===== src/rtl/alu_mul_sequencer.sv =====
// Multi-cycle unsigned 32x32 shift-and-add multiplier (low 32 product bits)
// that borrows the shared single-cycle ALU for every add and shift step.
module alu_mul_sequencer #(
   parameter int unsigned ITER_MAX   = 32,
   parameter bit          EARLY_EXIT = 1'b1
) (
   input  logic        CLK,
   input  logic        RST,
   input  logic        START,
   input  logic [31:0] MCAND,
   input  logic [31:0] MPLIER,
   input  logic [31:0] ALU_RESULT,
   output logic [31:0] ALU_A,
   output logic [31:0] ALU_B,
   output logic        ALU_SRC,
   output logic [2:0]  ALU_CONTROL,
   output logic        BUSY,
   output logic        DONE,
   output logic [31:0] PRODUCT
);

   localparam int unsigned DATA_W = 32;
   localparam int unsigned CNT_W  = 6;
   localparam logic [CNT_W-1:0] ITER_LAST = CNT_W'(ITER_MAX);
   localparam logic [2:0] ALU_OP_ADD = 3'b000;
   localparam logic [2:0] ALU_OP_SHL = 3'b111;

   typedef enum logic [1:0] {
      S_IDLE  = 2'd0,
      S_ADD   = 2'd1,
      S_SHIFT = 2'd2,
      S_FIN   = 2'd3
   } state_t;

   state_t              state, state_nxt;
   logic [DATA_W-1:0]   acc, acc_nxt;
   logic [DATA_W-1:0]   mc, mc_nxt;
   logic [DATA_W-1:0]   mp, mp_nxt;
   logic [CNT_W-1:0]    cnt, cnt_nxt;
   logic [DATA_W-1:0]   product_q, product_nxt;

   // Operand B always comes from the register-file path.
   assign ALU_SRC = 1'b0;
   assign PRODUCT = product_q;

   // State and datapath registers; reset aborts any operation in flight.
   always_ff @(posedge CLK) begin
      if (!RST) begin
         state     <= S_IDLE;
         acc       <= '0;
         mc        <= '0;
         mp        <= '0;
         cnt       <= '0;
         product_q <= '0;
      end else begin
         state     <= state_nxt;
         acc       <= acc_nxt;
         mc        <= mc_nxt;
         mp        <= mp_nxt;
         cnt       <= cnt_nxt;
         product_q <= product_nxt;
      end
   end

   // Next-state, datapath update and ALU drive decoded from the current state.
   always_comb begin
      state_nxt   = state;
      acc_nxt     = acc;
      mc_nxt      = mc;
      mp_nxt      = mp;
      cnt_nxt     = cnt;
      product_nxt = product_q;
      ALU_A       = '0;
      ALU_B       = '0;
      ALU_CONTROL = ALU_OP_ADD;
      BUSY        = 1'b0;
      DONE        = 1'b0;

      unique case (state)
         S_IDLE: begin
            if (START) begin
               acc_nxt = '0;
               mc_nxt  = MCAND;
               mp_nxt  = MPLIER;
               cnt_nxt = '0;
               if (EARLY_EXIT && (MPLIER == '0)) begin
                  state_nxt = S_FIN;
               end else if (MPLIER[0]) begin
                  state_nxt = S_ADD;
               end else begin
                  state_nxt = S_SHIFT;
               end
            end
         end

         S_ADD: begin
            ALU_A       = acc;
            ALU_B       = mc;
            ALU_CONTROL = ALU_OP_ADD;
            BUSY        = 1'b1;
            acc_nxt     = ALU_RESULT;
            state_nxt   = S_SHIFT;
         end

         S_SHIFT: begin
            ALU_A       = mc;
            ALU_B       = DATA_W'(1);
            ALU_CONTROL = ALU_OP_SHL;
            BUSY        = 1'b1;
            mc_nxt      = ALU_RESULT;
            mp_nxt      = mp >> 1;
            cnt_nxt     = cnt + CNT_W'(1);
            // Stop on the iteration limit or when no multiplier bits remain.
            if ((cnt_nxt == ITER_LAST) || (EARLY_EXIT && (mp_nxt == '0))) begin
               state_nxt = S_FIN;
            end else if (mp[1]) begin
               state_nxt = S_ADD;
            end else begin
               state_nxt = S_SHIFT;
            end
         end

         S_FIN: begin
            DONE        = 1'b1;
            product_nxt = acc;
            state_nxt   = S_IDLE;
         end

         default: begin
            state_nxt = S_IDLE;
         end
      endcase
   end

endmodule


===== config.mk =====
export PLATFORM = ihp-sg13g2
export DESIGN_NAME = alu_mul_sequencer
export DESIGN_NICKNAME = d
export VERILOG_FILES = /design/src/rtl/alu_mul_sequencer.sv
export SDC_FILE = /design/constraint.sdc
export NUM_CORES = 1
export LEC_CHECK = 0
export BUFFER_PORTS_ARGS = -buffer_cell sg13g2_buf_2
export CORE_MARGIN = 35
export CORE_UTILIZATION = 50
export CTS_CLUSTER_SIZE = 8
export DETAILED_ROUTE_END_ITERATION = 12
export GPL_TIMING_DRIVEN = 0
export PLACE_DENSITY = 0.79
export SLEW_MARGIN = 20
export SYNTH_ARGS = -nofsm -noshare
export SYNTH_HDL_FRONTEND = slang
export SYNTH_SLANG_ARGS = --single-unit

===== constraint.sdc =====
create_clock -name CLK -period 0.9 [get_ports CLK]
set_input_delay 0.18 -clock CLK [delete_from_list [all_inputs] [get_ports CLK]]
set_output_delay 0.18 -clock CLK [all_outputs]
set_load 0.05 [all_outputs]

==> results of run 1 <==
==> worst max-delay path, stage by stage (launching register included) <==
cell      delay [ns]
dfrbpq_2        0.19
nand2b_2        0.11
buf_16          0.08
inv_8           0.02
buf_16          0.08
buf_16          0.08
buf_16          0.07
buf_1           0.08
or2_2           0.14
buf_8           0.09
==> cells by family after synthesis <==
logic type             count (synthesis)
multiplexers                          62
AND/OR/NAND/NOR                      332
flip-flops                           135
XOR/XNOR                               4
other                                  2
AO/OA/AOI/OAI                        140
buffers and inverters                106
==> metal layers <==
layer	share of wire [%]	global-route usage, %
Metal5	0.076	0
Metal4	7.9	0.985
Metal3	41	16.2
Metal2	51	25.7
==> metrics by stage <==
step                      setup slack, ns  hold WS (ns)  util, %  power, uW  cells
final                              -0.610        0.0290     83.1      20900   1279
after global routing               -0.677       0.00580     83.1      21400   1279
after CTS                          -0.581      0.000808     80.3      20300   1264
after detailed placement            -1.04         0.292     63.9      11700   1173
after global placement             -0.245         0.286     62.3      11500   1113
after floorplan                   -0.0301         0.266        -      10900    915
==> what timing repair did <==
item	in CTS	in global routing
setup endpoints to repair	231	229
pin swaps	42	29
hold buffers	16	1
gates resized for setup	337	88
setup buffers	21	18
hold endpoints to repair	18	1
==> area by class of cell <==
| type | count | area [um2] |
|---|---|---|
| flip-flops and latches | 135 | 6620 |
| multi-input cells | 538 | 6220 |
| repair buffers | 312 | 5270 |
| fillers | 852 | 4560 |
| clock buffers | 49 | 1500 |
| plain buffers | 62 | 1490 |
| tie cells | 136 | 987 |
| inverters | 40 | 301 |
| clock inverters | 7 | 38.1 |
==> how the worst max path moves through the flow <==
stage | start | end | slack (ns) | depth (start not counted)
detailed placement | state[0]$_SDFFE_PN0P_ | ALU_A[26] | -1.04 | 10
global placement | state[1]$_SDFFE_PN0P_ | ALU_A[29] | -0.24 | 7
finish | state[0]$_SDFFE_PN0P_ | BUSY | -0.61 | 9
floorplan | state[1]$_SDFFE_PN0P_ | ALU_B[11] | -0.03 | 6
global route | state[0]$_SDFFE_PN0P_ | ALU_A[2] | -0.68 | 7
CTS | state[0]$_SDFFE_PN0P_ | ALU_A[26] | -0.58 | 9
==> cell usage in the layout (no fill, tap or decap), types with 3 or more instances in the layout <==
cell and count:
nor4_1 7, tiehi 135, nor4_2 8, nand2_2 74, nor2_1 66, a221oi_1 3, buf_1 43, nor2_2 37
nand2_1 61, buf_16 60, nor3_2 30, buf_8 148, inv_2 32, buf_2 144, dfrbpq_2 5, and2_2 31
a21oi_1 25, dlygate4sd3_1 17, inv_1 13, buf_4 11, xnor2_1 4, a21oi_2 40, o21ai_1 4, dfrbpq_1 130
mux2_1 62, nor3_1 5, a22oi_1 65
==> power breakdown <==
| part | switching [uW] | internal (uW) | total [uW] |
|---|---|---|---|
| Clock | 2430 | 5290 | 7720 |
| Combinational | 1940 | 2350 | 4290 |
| Sequential | 273 | 8650 | 8920 |
==> sequential cells by signal (all words and copies together), names as in the netlist <==
name / count
mc: 32
mp: 31
cnt: 6
state: 2
acc: 32
PRODUCT: 32
==> results.txt, run 1 <==
DRT iter0 DRCs: 527
PortBufs: 198
R2R Path Start: state[0]$_SDFFE_PN0P_
Ports: 201
GR Overflow Total: 0
post-DP HPWL: 31.3 mm
DIE AREA: 55,800 um2
Slew HR: 86.9%
synthesis warning total: 1
CP Capture Type: output port
largest family of logic cells by synthesized area: simple AND/OR/NAND/NOR gates
# Taps: 0
Area contributors post-synth: dfrbpq_1 (48%), mux2_1 (8.1%), nand2_1 (5.4%), a22oi_1 (5.1%), nor2_1 (3.8%)
first-pass GRT wire length: 63.4 mm
commonest cells in the synthesized netlist: dfrbpq_1 (135), nand2_1 (103), nor2_1 (73)
placed instance area: 17,300 um2
Cell Area, Synth: 13,800 um2
r2r setup slk: -0.38 ns
Metal2 WL: 25.4 mm
count leader, synth: dfrbpq_1
register area share after synthesis: 47.9%
status: finished, violations left
RePlAce Congestion: 0.574
Synth Instances: 781
total number of vias: 7,871
# Max-Cap Violations: 0
Cell variety after synth: 36
xor and xnor area share after synthesis: 0.420%
Total GRT Usage: 10.4%
Final setup viols: 217
Pwr Density: 933 nW/um2
Fmax: 662 MHz
RSZ-0062 raised after global routing: true
share of layout cells above drive strength 1: 49.0%
area share of the largest cell type after synthesis: 47.9%
PnR worst setup slack: -0.610 ns
Antenna Nets Post-Route: 0
nets: 1,373
max-fanout violation count: 1
Syn-to-layout area delta: 62.4%
chip height: 236 um
Metal3 routed WL: 20.4 mm
Vias/cell: 6.15
Detailed Routing Iterations Pass 1: 5
min Tclk post-route: 1.51 ns
Max FO, Critical Path: 7
worst skew pair latency: 0.37 ns
Post-Syn Area per Cell: 17.7 um2
Compound-Gate Fraction of Synth Area: 11.5%
Metal4 routed WL: 3.92 mm
worst hold endpoint: state[1]$_SDFFE_PN0P_
period utilization: 168%
VDD IR max: 0.00994 V
# diodes: 0
Initial Utilization: 51.2%
Hold Path Origin: START
Final Cell Area: 22,400 um2
TritonCTS clock tree: built
clock tree root driver cell: buf_8
leakage power figure: 0.581 uW
core area: 27,000 um2
Yosys top cell by area: dfrbpq_1
pin count of the biggest net entering global routing: 17
number of remaining DRC errors: 0
vias in the first global route: 7,673
post-synthesis mux area share: 8.14%
simple-gate share of the synthesized area: 22.2%
sum of negative setup slack: -65.75 ns
count of state elements after synthesis: 135
hold depth: 3
clock sink total: 135
CP arrival: 1.33 ns
Max H-tree Level: 5
initial antenna violation count: 0
Worst Skew: 0.00960 ns
clock slew at reported path FFs: 0.03 ns
Synth Flop Type: dfrbpq_1
Max Root-Sink Buffers: 3
Die X: 236 um
worst slew pin tran: 0.328 ns
failing checks: max-fanout violations, negative setup slack
worst hold path class: input pin to register
critical path class: register to output port
WP data required: 0.72 ns
worst r2r path cells: 10
WL/cell: 38.9 um
Worst R2R End: mc[5]$_SDFFE_PN0P_
final hold vios: 0
Critical Path Source Type: register
fin. max-slew vios: 0
Placement Rows: 43
Post-Route WL: 49.8 mm
TritonCTS Buffers: 49
Power figures use the tool's default switching activity.
==> run 2, diff against run 1 <==
RECOVER_POWER = 100   (was default)
==> run 2 against run 1 <==
Compared with the run above:
- the flow still finishes with violations (max-fanout violations, negative setup slack)
- hold slack worse by 0.0031 ns
- sequential power hardly changed
- highest routed layer is now Metal4
- total power barely moved
- routed wire length is essentially flat
- critical endpoint unchanged
- final cell count stayed put
==> results.txt, run 2 (synthesis gave the netlist of run 1 again) <==
pin count of the biggest net entering global routing: 17 (unchanged)
commonest non-fill, non-tap cell in the layout: buf_8 (unchanged)
leakage power figure: 0.581 uW (about the same)
clock tree root driver cell: buf_8 (unchanged)
DIE AREA: 55,800 um2 (unchanged)
critical path class: register to output port (unchanged)
WP data required: 0.72 ns (about the same)
CP arrival: 1.33 ns (about the same)
Worst Skew: 0.00983 ns (was 0.00960 ns)
nets: 1,373 (unchanged)
# Max-Cap Violations: 0 (unchanged)
failing checks: max-fanout violations, negative setup slack (unchanged)
Critical Path Source Type: register (unchanged)
core area: 27,000 um2 (unchanged)
Fmax: 663 MHz (was 662 MHz)
CP Capture Type: output port (unchanged)
Final Power: 20,900 uW (about the same)
# diodes: 0 (unchanged)
Vias/cell: 6.18 (was 6.15)
total number of vias: 7,903 (was 7,871)
final hold vios: 0 (unchanged)
RePlAce Congestion: 0.574 (unchanged)
Placement Rows: 43 (unchanged)
fin. max-slew vios: 0 (unchanged)
Ports: 201 (unchanged)
PnR worst setup slack: -0.608 ns (was -0.610 ns)
DRT iter0 DRCs: 548 (was 527)
post-DP HPWL: 31.3 mm (unchanged)
Core Util, Final: 83.1% (about the same)
share of layout cells above drive strength 1: 49.0% (unchanged)
Slew HR: 86.8% (was 86.9%)
multi-input logic area: 6220 um2 (unchanged)
worst skew pair latency: 0.37 ns (about the same)
Post-Route WL: 49.8 mm (about the same)
VDD IR max: 0.00994 V (about the same)
Die X: 236 um (unchanged)
TritonCTS clock tree: built (unchanged)
RSZ-0062 raised after global routing: true (unchanged)
most frequent cells in the layout: buf_8 (147), buf_2 (145), tiehi (135) (was buf_8 (148), buf_2 (144), tiehi (135))
Max FO, Critical Path: 7 (unchanged)
placed instance area: 17,300 um2 (unchanged)
vias in the first global route: 7,673 (unchanged)
Final setup viols: 217 (unchanged)
number of remaining DRC errors: 0 (unchanged)
Max H-tree Level: 5 (unchanged)
chip height: 236 um (unchanged)
Syn-to-layout area delta: 62.3% (was 62.4%)
# Taps: 0 (unchanged)
worst slew pin tran: 0.332 ns (was 0.328 ns)
WL/cell: 38.9 um (about the same)
clock sink total: 135 (unchanged)
Detailed Routing Iterations Pass 1: 5 (unchanged)
initial antenna violation count: 0 (unchanged)
period utilization: 168% (about the same)
Final Cell Area: 22,400 um2 (about the same)
first-pass GRT wire length: 63.4 mm (unchanged)
Pwr Density: 933 nW/um2 (about the same)
Initial Utilization: 51.2% (unchanged)
min Tclk post-route: 1.51 ns (about the same)
GR Overflow Total: 0 (unchanged)
TritonCTS Buffers: 49 (unchanged)
clock slew at reported path FFs: 0.03 ns (about the same)
Total GRT Usage: 10.4% (unchanged)
worst hold path class: input pin to register (unchanged)
max-fanout violation count: 1 (unchanged)
FF/Latch Area: 6620 um2 (unchanged)
status: finished, violations left (unchanged)
Max Root-Sink Buffers: 3 (unchanged)
PortBufs: 198 (unchanged)
Fillers: 854 (was 852)
Antenna Nets Post-Route: 0 (unchanged)
## run 2: what timing repair did
action | 4_1_cts | 5_1_grt
setup endpoints to repair | 231 | 229
pin swaps | 42 | 29
hold endpoints to repair | 18 | 1
resized for setup | 337 | 88
hold buffers | 16 | 1
setup buffers | 21 | 18
## run 2: power breakdown
group	switching, uW	internal [uW]	total, uW
combinational	1940	2350	4290
clock	2430	5290	7720
sequential	273	8650	8920
## run 2: layout make-up
type                    count  area share, %
flip-flops and latches    135           29.5
multi-input cells         538           27.7
repair buffers            312           23.4
clock buffers              49           6.71
plain buffers              62           6.65
tie cells                 136           4.40
inverters                  40           1.34
clock inverters             7          0.170
## run 2: routing by layer
| layer | global-route usage, % | wire (um) | vias up | share of wire [%] |
|---|---|---|---|---|
| Metal1 | - | - | 3622 | - |
| Metal2 | 25.7 | 25300 | 3847 | 51 |
| Metal3 | 16.2 | 20400 | 434 | 41 |
| Metal4 | 0.985 | 4020 | 0 | 8.1 |
| Metal5 | 0 | 0 | - | 0 |
## run 2: worst max-delay path: stages, from the launching register on
cell,delay [ns]
dfrbpq_2,0.19
nand2b_2,0.11
buf_16,0.08
inv_8,0.02
buf_16,0.08
buf_16,0.08
buf_16,0.07
buf_1,0.07
or2_2,0.14
buf_8,0.09
## run 2: through the flow
step	hold WS (ns)	setup TNS (ns)	worst slack, ns	std cells
finish	0.0259	-66.81	-0.608	1279
global route	0.00580	-79.91	-0.677	1279
CTS	0.000808	-56.34	-0.581	1264
detailed placement	0.292	-120.41	-1.04	1173
global placement	0.286	-21.64	-0.245	1113
floorplan	0.266	-0.899	-0.0301	915
## run 2: worst paths after layout
path,start,end,slack (ns),cells after the start
max,state[0]$_SDFFE_PN0P_,BUSY,-0.61,9
min,START,state[1]$_SDFFE_PN0P_,0.03,3
max reg2reg,state[0]$_SDFFE_PN0P_,mc[5]$_SDFFE_PN0P_,-0.38,10
min reg2reg,PRODUCT[30]$_SDFFE_PN0P_,PRODUCT[30]$_SDFFE_PN0P_,0.30,2
==> run 3, diff against run 2 <==
CORE_UTILIZATION = 55   (was 50)
PLACE_DENSITY = 0.82   (was 0.79)
clock period = 1.6 ns   (was 0.9 ns; I/O delays follow)
==> run 3 against run 2 <==
Compared with the run above:
- register-to-register slack improved by 0.34 ns
- the flow still finishes with violations (max-fanout violations, negative setup slack)
- final cell count down 2.5%
- largest cell class is now sequential cells
- clock-buffer cell count unchanged
- die area is 6.4% lower
==> results.txt, run 3 (synthesis gave the netlist of run 1 again) <==
status: finished, violations left (unchanged)
failing checks: max-fanout violations, negative setup slack (unchanged)
chip height: 228 um (was 236 um)
Initial Utilization: 56.3% (was 51.2%)
critical path's top delay family: buffers and inverters (unchanged)
max-fanout violation count: 1 (unchanged)
share of layout cells above drive strength 1: 38.7% (was 49.0%)
TritonCTS clock tree: built (unchanged)
Antenna Nets Post-Route: 0 (unchanged)
GR Overflow Total: 0 (unchanged)
critical path class: register to output port (unchanged)
WP data required: 1.28 ns (was 0.72 ns)
slowest stage cell, crit path: dfrbpq_2 (unchanged)
Critical Path Source Type: register (unchanged)
Max FO, Critical Path: 8 (was 7)
Detailed Routing Iterations Pass 1: 5 (unchanged)
nets: 1,341 (was 1,373)
# diodes: 0 (unchanged)
Final setup viols: 61 (was 217)
RePlAce Congestion: 0.583 (was 0.574)
commonest non-fill, non-tap cell in the layout: buf_2 (was buf_8)
CP arrival: 1.39 ns (was 1.33 ns)
crit-path max cell delay: 0.20 ns (was 0.19 ns)
min Tclk post-route: 1.71 ns
initial antenna violation count: 0 (unchanged)
worst skew pair latency: 0.38 ns (was 0.37 ns)
Max Root-Sink Buffers: 3 (unchanged)
period utilization: 107%
placed instance area: 17,000 um2 (was 17,300 um2)
worst r2r path cells: 9 (was 10)
Placed Instances: 1,173 (unchanged)
hold buffers post-CTS: 0 (was 16)
worst hold endpoint: state[1]$_SDFFE_PN0P_ (unchanged)
worst slew pin tran: 0.311 ns (was 0.332 ns)
Hold Path Origin: RST (was START)
PortBufs: 198 (unchanged)
Non-Filler Instances: 1,247 (was 1,279)
vias in the first global route: 7,575 (was 7,673)
r2r setup slk: -0.04 ns (was -0.38 ns)
hold depth: 3 (unchanged)
core area: 24,500 um2 (was 27,000 um2)
Syn-to-layout area delta: 50.0% (was 62.3%)
RSZ-0062 raised after global routing: true (unchanged)
first-pass GRT wire length: 63.5 mm (was 63.4 mm)
number of remaining DRC errors: 0 (unchanged)
Fmax: 586 MHz
Final Cell Area: 20,700 um2 (was 22,400 um2)
Worst Skew: 0.00987 ns (was 0.00983 ns)
Pwr Density: 545 nW/um2 (was 933 nW/um2)
Placement Rows: 41 (was 43)
PnR worst setup slack: -0.107 ns (was -0.608 ns)
CP Cell Sequence: buf_1, nand2b_2, buf_16, inv_16, buf_16, buf_16, a22oi_1, inv_2, buf_8 (was nand2b_2, buf_16, inv_8, buf_16, buf_16, buf_16, buf_1, or2_2, buf_8)
clock sink total: 135 (unchanged)
clock tree root driver cell: buf_8 (unchanged)
Logic pwr share: 17.9% (was 20.5%)
DRT iter0 DRCs: 584 (was 548)
TritonCTS Buffers: 49 (unchanged)
Clock power frac: 37.9% (was 36.9%)
Net Sw Frac: 21.5% (was 22.2%)
most frequent cells in the layout: buf_2 (154), tiehi (135), dfrbpq_1 (133) (was buf_8 (147), buf_2 (145), tiehi (135))
pin count of the biggest net entering global routing: 17 (unchanged)
R2R Path Start: state[0]$_SDFFE_PN0P_ (unchanged)
# Taps: 0 (unchanged)
# Max-Cap Violations: 0 (unchanged)
Worst R2R End: mc[10]$_SDFFE_PN0P_ (was mc[5]$_SDFFE_PN0P_)
Post-Route WL: 45.6 mm (was 49.8 mm)
clock slew at reported path FFs: 0.03 ns (about the same)
fin. max-slew vios: 0 (unchanged)
final hold vios: 0 (unchanged)
pre-CTS setup slack: -0.397 ns (was -1.04 ns)
P_sw: 2430 uW (was 4640 uW)
DIE AREA: 52,200 um2 (was 55,800 um2)
total number of vias: 7,655 (was 7,903)
WL/cell: 36.6 um (was 38.9 um)
Vias/cell: 6.14 (was 6.18)
Int Pwr: 8870 uW (was 16,300 uW)
leakage power figure: 0.490 uW (was 0.581 uW)
Slew HR: 87.6% (was 86.8%)
VDD IR max: 0.00762 V (was 0.00994 V)
CP Capture Type: output port (unchanged)
Max H-tree Level: 5 (unchanged)
worst hold path class: input pin to register (unchanged)
Ports: 201 (unchanged)
Final Power: 11,300 uW (was 20,900 uW)
CP dominant cell by count: buf_16 (unchanged)
Buf+Inv Stages, Crit Path: 7 (unchanged)
post-DP HPWL: 31.2 mm (was 31.3 mm)
Reg power frac: 44.3% (was 42.6%)
Total GRT Usage: 11.1% (was 10.4%)
Die X: 228 um (was 236 um)
[run 3: cell types whose count changed in the layout (fill, tap and decap cells not counted), sizes merged]
cell | previous run | this run
buf | 406 | 391
dlygate4sd3 | 17 | 0
[run 3: worst min-delay path: stages]
cell and delay [ns]:
buf_2 0.09, nand2_1 0.05, a221oi_1 0.04
[run 3: layer usage]
layer	global-route usage (%)	wire, um	vias to the layer above
Metal1	-	-	3546
Metal2	28.7	23600	3681
Metal3	16.6	19000	409
Metal4	0.524	2960	19
Metal5	0	79	-
[run 3: cell type report]
class	instances	area, um2
inverters	40	259
plain buffers	61	1290
clock buffers	49	1500
multi-input cells	538	5870
clock inverters	7	38.1
flip-flops and latches	135	6620
tie cells	136	987
repair buffers	281	4160
fillers	787	3820
[run 3: stage by stage]
| stage | hold slack [ns] | setup TNS [ns] | utilization (%) |
|---|---|---|---|
| 6_report | 0.156 | -2.13 | 84.4 |
| 5_1_grt | 0.131 | -9.44 | 84.4 |
| 4_1_cts | 0.129 | -3.46 | 83.0 |
| 3_5_place_dp | 0.291 | -21.13 | 69.3 |
| 3_3_place_gp | 0.286 | 0 | 67.6 |
| 2_1_floorplan | 0.284 | 0 | - |
[run 3: worst max-delay path by stage]
stage | startpoint | end | cells past startpoint | slack [ns]
2_1_floorplan | state[1]$_SDFFE_PN0P_ | ALU_A[10] | 7 | 0.34
3_3_place_gp | state[1]$_SDFFE_PN0P_ | ALU_B[26] | 7 | 0.26
3_5_place_dp | state[1]$_SDFFE_PN0P_ | ALU_A[26] | 11 | -0.40
4_1_cts | state[0]$_SDFFE_PN0P_ | ALU_A[4] | 11 | -0.13
5_1_grt | state[0]$_SDFFE_PN0P_ | ALU_A[6] | 9 | -0.19
6_report | state[0]$_SDFFE_PN0P_ | ALU_A[6] | 9 | -0.11
[run 3: power by group through the flow]
stage	combinational (uW)	sequential, uW	clock [uW]
global placement	1420	5010	0
CTS	1870	4990	4230
global route	2120	5010	4450
floorplan	1080	4980	0
detailed placement	1520	5020	0
finish	2020	5000	4280
[run 3: timing repair]
item	4_1_cts	5_1_grt
pin swaps	13	4
endpoints found under the setup margin	109	122
gates cloned	0	0
gates resized for setup	206	66
setup buffers	13	13
